<file path="config.mk">
export PLATFORM = ihp-sg13g2
export DESIGN_NAME = bus_mux_reg
export DESIGN_NICKNAME = d
export VERILOG_FILES = /design/src/rtl/cpu_bus_pkg.sv /design/src/rtl/bus_prio_encoder.sv /design/src/rtl/bus_mux_reg.sv
export SDC_FILE = /design/constraint.sdc
export NUM_CORES = 1
export LEC_CHECK = 0
export BUFFER_PORTS_ARGS = -buffer_cell sg13g2_buf_2
export CAP_MARGIN = 20
export CELL_PAD_IN_SITES_DETAIL_PLACEMENT = 1
export CELL_PAD_IN_SITES_GLOBAL_PLACEMENT = 1
export CORE_AREA = 20 20 269 272
export CTS_CLUSTER_DIAMETER = 150
export DETAILED_ROUTE_END_ITERATION = 10
export DIE_AREA = 0 0 289 292
export PLACE_DENSITY = 0.81
export SLEW_MARGIN = 10
export SYNTH_ARGS = -nofsm -noshare
export SYNTH_HDL_FRONTEND = slang
export SYNTH_SLANG_ARGS = --single-unit
</file>
<file path="constraint.sdc">
create_clock -name clock -period 2.05 [get_ports clock]
set_clock_uncertainty 0.05 [all_clocks]
set_input_delay 0.1025 -clock clock [delete_from_list [all_inputs] [get_ports clock]]
set_output_delay 0.1025 -clock clock [all_outputs]
set_load 0.03 [all_outputs]
</file>
<file path="src/rtl/cpu_bus_pkg.sv">
// Shared CPU bus constants: source indices, default widths and a clog2 helper.
package cpu_bus_pkg;

    localparam int unsigned BUS_W = 32;
    localparam int unsigned BUS_N = 24;

    localparam int unsigned SRC_R0     = 0;
    localparam int unsigned SRC_R1     = 1;
    localparam int unsigned SRC_R2     = 2;
    localparam int unsigned SRC_R3     = 3;
    localparam int unsigned SRC_R4     = 4;
    localparam int unsigned SRC_R5     = 5;
    localparam int unsigned SRC_R6     = 6;
    localparam int unsigned SRC_R7     = 7;
    localparam int unsigned SRC_R8     = 8;
    localparam int unsigned SRC_R9     = 9;
    localparam int unsigned SRC_R10    = 10;
    localparam int unsigned SRC_R11    = 11;
    localparam int unsigned SRC_R12    = 12;
    localparam int unsigned SRC_R13    = 13;
    localparam int unsigned SRC_R14    = 14;
    localparam int unsigned SRC_R15    = 15;
    localparam int unsigned SRC_HI     = 16;
    localparam int unsigned SRC_LO     = 17;
    localparam int unsigned SRC_ZHI    = 18;
    localparam int unsigned SRC_ZLO    = 19;
    localparam int unsigned SRC_PC     = 20;
    localparam int unsigned SRC_MDR    = 21;
    localparam int unsigned SRC_INPORT = 22;
    localparam int unsigned SRC_C      = 23;

    // Ceiling log2; clog2(1) = 0.
    function automatic int unsigned clog2(input int unsigned v);
        int unsigned r;
        r = 0;
        if (v > 1) begin
            for (int unsigned i = 0; i < 32; i++) begin
                if (((v - 1) >> i) != 0) r = i + 1;
            end
        end
        return r;
    endfunction

endpackage

</file>
<file path="src/rtl/bus_prio_encoder.sv">
// Lowest-index-wins priority encoder over the source-enable strobes.
module bus_prio_encoder
    import cpu_bus_pkg::*;
#(
    parameter int unsigned N = BUS_N,
    localparam int unsigned SELW = (clog2(N) > 0) ? clog2(N) : 1
) (
    input  logic [N-1:0]    src_out,
    output logic            any,
    output logic [SELW-1:0] win,
    output logic            multi
);

    // Scan from the top down so the lowest set index is the last assignment.
    always_comb begin
        win = '0;
        for (int i = int'(N) - 1; i >= 0; i--) begin
            if (src_out[i]) win = SELW'(i);
        end
        any   = |src_out;
        // More than one bit set iff clearing the lowest set bit leaves something.
        multi = |(src_out & (src_out - N'(1)));
    end

endmodule

</file>
<file path="src/rtl/bus_mux_reg.sv">
// Registered CPU bus multiplexer with selected index and conflict tracking.
module bus_mux_reg
    import cpu_bus_pkg::*;
#(
    parameter int unsigned N         = BUS_N,
    parameter int unsigned W         = BUS_W,
    parameter bit          HOLD_IDLE = 1'b1,
    parameter int unsigned CNTW      = 8,
    localparam int unsigned SELW     = (clog2(N) > 0) ? clog2(N) : 1
) (
    input  logic            clock,
    input  logic            clear,
    input  logic [N-1:0]    src_out,
    input  logic [N*W-1:0]  src_data,
    input  logic            err_clr,
    output logic [W-1:0]    bus_out,
    output logic            bus_valid,
    output logic [SELW-1:0] bus_sel,
    output logic            conflict,
    output logic            conflict_sticky,
    output logic [CNTW-1:0] conflict_cnt
);

    localparam logic [CNTW-1:0] CNT_MAX = '1;

    logic            any;
    logic [SELW-1:0] win;
    logic            multi;
    logic [W-1:0]    sel_data;
    logic [CNTW-1:0] cnt_base;
    logic [CNTW-1:0] cnt_next;

    bus_prio_encoder #(.N(N)) u_enc (
        .src_out (src_out),
        .any     (any),
        .win     (win),
        .multi   (multi)
    );

    // Pick the winning source word; other sources never reach the output.
    always_comb begin
        sel_data = '0;
        for (int unsigned i = 0; i < N; i++) begin
            if (win == SELW'(i)) sel_data = src_data[i*W +: W];
        end
    end

    // Clear first, then apply a same-cycle conflict with saturation.
    always_comb begin
        cnt_base = err_clr ? '0 : conflict_cnt;
        cnt_next = cnt_base;
        if (multi && (cnt_base != CNT_MAX)) cnt_next = cnt_base + CNTW'(1);
    end

    // Bus data, index and valid registers with the idle policy.
    always_ff @(posedge clock or negedge clear) begin
        if (!clear) begin
            bus_out   <= '0;
            bus_sel   <= '0;
            bus_valid <= 1'b0;
        end else if (any) begin
            bus_out   <= sel_data;
            bus_sel   <= win;
            bus_valid <= 1'b1;
        end else begin
            bus_valid <= 1'b0;
            if (!HOLD_IDLE) begin
                bus_out <= '0;
                bus_sel <= '0;
            end
        end
    end

    // Conflict pulse, sticky flag and saturating counter.
    always_ff @(posedge clock or negedge clear) begin
        if (!clear) begin
            conflict        <= 1'b0;
            conflict_sticky <= 1'b0;
            conflict_cnt    <= '0;
        end else begin
            conflict     <= multi;
            conflict_cnt <= cnt_next;
            if (multi)        conflict_sticky <= 1'b1;
            else if (err_clr) conflict_sticky <= 1'b0;
        end
    end

endmodule

</file>
Yosys cells after proc, flatten, opt, wreduce, memory -nomap -nowiden

Cells that the tools add are included.

Bits of input ports: 795
Logic and storage cells: 91
Output and inout bits: 48
Register bits after elaboration: 48

Equal/unequal tests: 24
Multiplexer cells: 53
Add/sub/neg operators: 2
Bitwise logic cells: 1
Reductions and logical operators: 5

Operator list:

| operator                                                             | count |
|---|---|
| 32-bit 2-to-1 mux                                                    | 24 |
| 5-bit 2-to-1 mux                                                     | 24 |
| 24-bit OR reduction                                                  | 2 |
| 5-bit by 4-bit == test with 1-bit output, second input constant      | 8 |
| 5-bit == test, second input constant                                 | 8 |
| 24-bit bitwise AND                                                   | 1 |
| 24-bit by 1-bit subtractor with 24-bit output, second input constant | 1 |
| 5-bit by 3-bit == test with 1-bit output, second input constant      | 4 |
| 8-bit 2-to-1 mux                                                     | 2 |
| 5-bit by 2-bit == test with 1-bit output, second input constant      | 2 |
| 8-bit by 1-bit adder with 8-bit output, second input constant        | 1 |
| 8-bit != test, second input constant                                 | 1 |
| 5-bit by 1-bit == test with 1-bit output, second input constant      | 1 |
| 5-bit zero test                                                      | 1 |
| 1-bit 2-to-1 mux                                                     | 3 |
| 2-bit nonzero test                                                   | 1 |
| 1-bit logical AND                                                    | 1 |

Depth between registers and ports, before layout

Depth after elaboration: 49
Mapped depth: 13
Depth with buffers taken out: 8

Hierarchy

Synthesis repeated with hierarchy kept, for this count alone.

Cells, all modules: 1312
Area, all modules: 16878.5 um^2

By module, submodules not included:

| module           | sequential area each (um^2) | area each (um^2) | times used | cells an instance |
|---|---|---|---|---|
| bus_mux_reg      | 2351.5                      | 15991.5          | 1          | 1220 |
| bus_prio_encoder | 0.0                         | 887.1            | 1          | 92 |

Least setup slack after synthesis

OpenSTA, ideal clock, no wires.

Path kind: input -> register
From: input src_out[6]
To: register bus_out[12]
Library setup time: 0.128 ns
Path buffers: 5
Required time: 1.872 ns
Stages on the path: 12
Data arrival time: 1.553 ns
Path slack: 0.319 ns
Cell sequence: buf_4 > or4_1 > buf_2 > buf_4 > o21ai_1 > a21o_1 > buf_1 > buf_2 > mux2_1 > a221oi_1 > and4_1 > a22oi_1

Longest elaborated chain between the ends: 32
Elaborated cells on any way between the ends: 56
Those cells by class: eq/ne: 23; mux: 31; reduce/logical: 2

RTL lines:

| what                             | line                   | source |
|---|---|---|
| from (decl)                      | bus_mux_reg.sv:13      | `input logic [N-1:0] src_out,` |
| 5-bit 2-to-1 mux (7 in series)   | bus_prio_encoder.sv:18 | `if (src_out[i]) win = SELW'(i);` |
| 5-bit zero test                  | bus_mux_reg.sv:44      | `if (win == SELW'(i)) sel_data = src_data[i*W +: W];` |
| 32-bit 2-to-1 mux (24 in series) | bus_mux_reg.sv:44      |  |
| to (signal assigned)             | bus_mux_reg.sv:62      | `bus_out <= sel_data;` |
| to (decl)                        | bus_mux_reg.sv:16      | `output logic [W-1:0] bus_out,` |

Several ways; a longest one is shown, not always the timed one.
A chain may end at the register's enable or synchronous reset.

Final worst setup path

From: input src_out[13]
To: register bus_out[9]

Longest elaborated chain between the ends: 39
Elaborated cells on any way between the ends: 63
Those cells by class: eq/ne: 23; mux: 38; reduce/logical: 2

RTL lines:

| what                             | line |
|---|---|
| 5-bit 2-to-1 mux (14 in series)  | bus_prio_encoder.sv:18 |
| 5-bit zero test                  | bus_mux_reg.sv:44 |
| 32-bit 2-to-1 mux (24 in series) | bus_mux_reg.sv:44 |

Several ways; a longest one is shown, not always the timed one.

==> impl_metrics.toml <==
[synthesis]
yosysUniqueCellTypes = 37
syn-num-nets = 2097
synth_commonest_cells = "a22oi_1, nand2_1, nand3_1"
synth_top_area_cell = "dfrbpq_1"
ys_seq_area_share_pct = 14.9
synthMostInstantiatedCell = "a22oi_1"
syn_area_um2 = 15800
synthFlopType = "dfrbpq_1"
synthCells = 1302
ys_ff_latch = 48
yosys_warnings = 1
yosysTopAreaCellShare_pct = 14.9
synth_area_per_cell_um2 = 12.1
yosys-top-cells-area = "dfrbpq_1, a22oi_1, mux2_1, a221oi_1, nand2_1"

[drt]
firstDrtPassIters = 4
drc_errors = 0
wl_per_cell_um = 54.7
wl_metal4_um = 12300
drt-metal2-wl_um = 57100
top_layer = "Metal5"
drt_iter0_drc = 1882
via_per_inst = 7.09
wl_metal3_um = 60900
final_antenna_net_count = 0
vias = 16959
wl_um = 131000

[sta]
setup-violations-final = 0
maxSlewViolCount = 0
drv_fanout = 0
hold_violations = 0
fmaxAchievable_mhz = 492
period_share_pct = 99.2
max-slew-margin-rel_pct = 79.6
worstMarginPinSlew_ns = 0.512
hold_ws_ns = 0.0332
rsz0062_at_grt = "yes"
min_period_ns = 2.03

[critical_path]
path_max_fanout = 8
r2r_cells = 8
worstPathArrival_ns = 2.03
critPathKind = "in -> reg"
critPathRequiredTime_ns = 2.05
worstSetupEndpointType = "flip-flop"
crit_path_start_kind = "input port"

[floorplanning]
die_x_um = 289
n_tap_cell = 0
start_util_pct = 25.9
die-area_um2 = 84400
core-area_um2 = 61100
die_y_um = 292
ios = 843
core.rowCount = 65

[job]
maxCapViolations = 0

[worst_hold_path]
hold_class = "in -> reg"
whs_path_depth = 2

[placed_design]
place_congestion = 0.757
placed_area_um2 = 25700
port_buffers = 842
dp_hpwl_um = 118000

[final_layout]
fillers = 4816
post-route-util_pct = 43.2
area_delta_synth_final_pct = 66.8
drive_gt1_share_pct = 44.7
fin_area_um2 = 26400
fin_nets = 3189

[cts]
cts_tree = "built"
h-tree-depth = 3
cts_sinks = 48
cts_root_buffer = "buf_8"
insertion_delay_ns = 0.18
cts_hold_buf = 0
clkTransAtPathRegs_ns = 0.03
cts_buffers = 9
clk_path_buf_depth = 2

[status]
status = "finished, final reports clean"

[global_routing]
gr-usage-all-layers_pct = 19.4
grt_overflow_total = 0
antenna_found_initial = 1
grt_pass1_vias = 16051
grt_first_pass_wirelength_um = 168000
grt_max_degree = 9

[pwr]
powerDensity_nw_per_um2 = 139
total_power_mw = 3.66
max-vdd-ir-drop_uv = 4970
total_leakage_power_nw = 2090
-- critical path, stage by stage --
cell,delay [ns]
buf_2,0.08
buf_8,0.09
buf_1,0.09
nor3_2,0.11
nand3_1,0.17
buf_2,0.14
a221oi_1,0.22
buf_8,0.16
buf_8,0.10
nand3b_1,0.08
nand4_1,0.31
nor4_2,0.26
a22oi_1,0.12
-- through the flow --
| stage | setup TNS (ns) | worst slack [ns] | instances |
|---|---|---|---|
| 2_1_floorplan | 0 | 0.319 | 1302 |
| 3_3_place_gp | -2.78 | -0.220 | 2346 |
| 3_5_place_dp | -4.26 | -0.342 | 2346 |
| 4_1_cts | 0 | 0.00435 | 2355 |
| 5_1_grt | -0.0672 | -0.0185 | 2393 |
| 6_report | 0 | 0.0160 | 2393 |
-- state kept, by name (all words and copies together), names as in the netlist --
signal / cells
bus_out: 32
conflict_cnt: 8
bus_sel: 5
bus_valid: 1
conflict: 1
conflict_sticky: 1
-- area by class of cell --
class / instances / area [um2] / share of cell area (%)
Inverter: 67 / 367 / 1.39
Clock buffer: 9 / 212 / 0.805
Multi-Input combinational cell: 1032 / 11600 / 43.9
Timing Repair Buffer: 1236 / 11900 / 45.0
Sequential cell: 48 / 2350 / 8.92
Antenna cell: 1 / 5.44 / 0.0206
-- cells in the final DEF, fill, tap and decap left out, types with 61 or more instances in the layout --
master / netlist / final
buf_1: 53 / 216
mux2_1: 79 / 79
a221oi_1: 80 / 80
a22oi_1: 207 / 207
buf_8: 11 / 65
nand2_1: 120 / 120
o21ai_1: 61 / 61
buf_2: 63 / 927
inv_1: 66 / 66
nand3_1: 82 / 82
-- per-layer routing --
layer / global-route usage (%) / vias to the layer above
Metal4: 2.72 / 48
Metal1: - / 7220
Metal5: 0.0768 / -
Metal3: 32.2 / 1202
Metal2: 44.0 / 8489
-- report_power, final --
part	switching [mW]	total (mW)	internal, mW
logic	0.845	1.64	0.793
clock network	0.288	0.614	0.324
registers	0.0502	1.41	1.36
total	1.18	3.66	2.48
-- worst paths after layout --
path / slack (ns) / from / end
max: 0.02 / src_out[13] / bus_out[9]
min in group asynchronous: 0.14 / clear / conflict_cnt[3]
max in group asynchronous: 1.14 / clear / bus_out[23]
max reg2reg: 0.64 / conflict_cnt[0] / conflict_cnt[3]
min: 0.03 / err_clr / conflict_cnt[2]
min reg2reg: 0.26 / bus_out[29] / bus_out[29]
-- cells by family (layout without fill, tap and decap cells) --
group | count (synthesis) | count (layout) | synth area share (%)
simple gates | 528 | 528 | 33.0
compound gates | 419 | 419 | 29.9
buf+inv | 222 | 1312 | 12.6
mux | 79 | 79 | 9.07
flops | 48 | 48 | 14.9
xor+xnor | 6 | 6 | 0.551
other cells | 0 | 1 | 0
-- timing repair --
action / 4_1_cts / 5_1_grt
setup buffers: 1 / 38
setup endpoints to repair: 5 / 27
endpoints found under the hold margin: 0 / 0
pin swaps: 5 / 29
resized for setup: 5 / 29
gates cloned: 0 / 0
(Power assumes the default switching activity.)
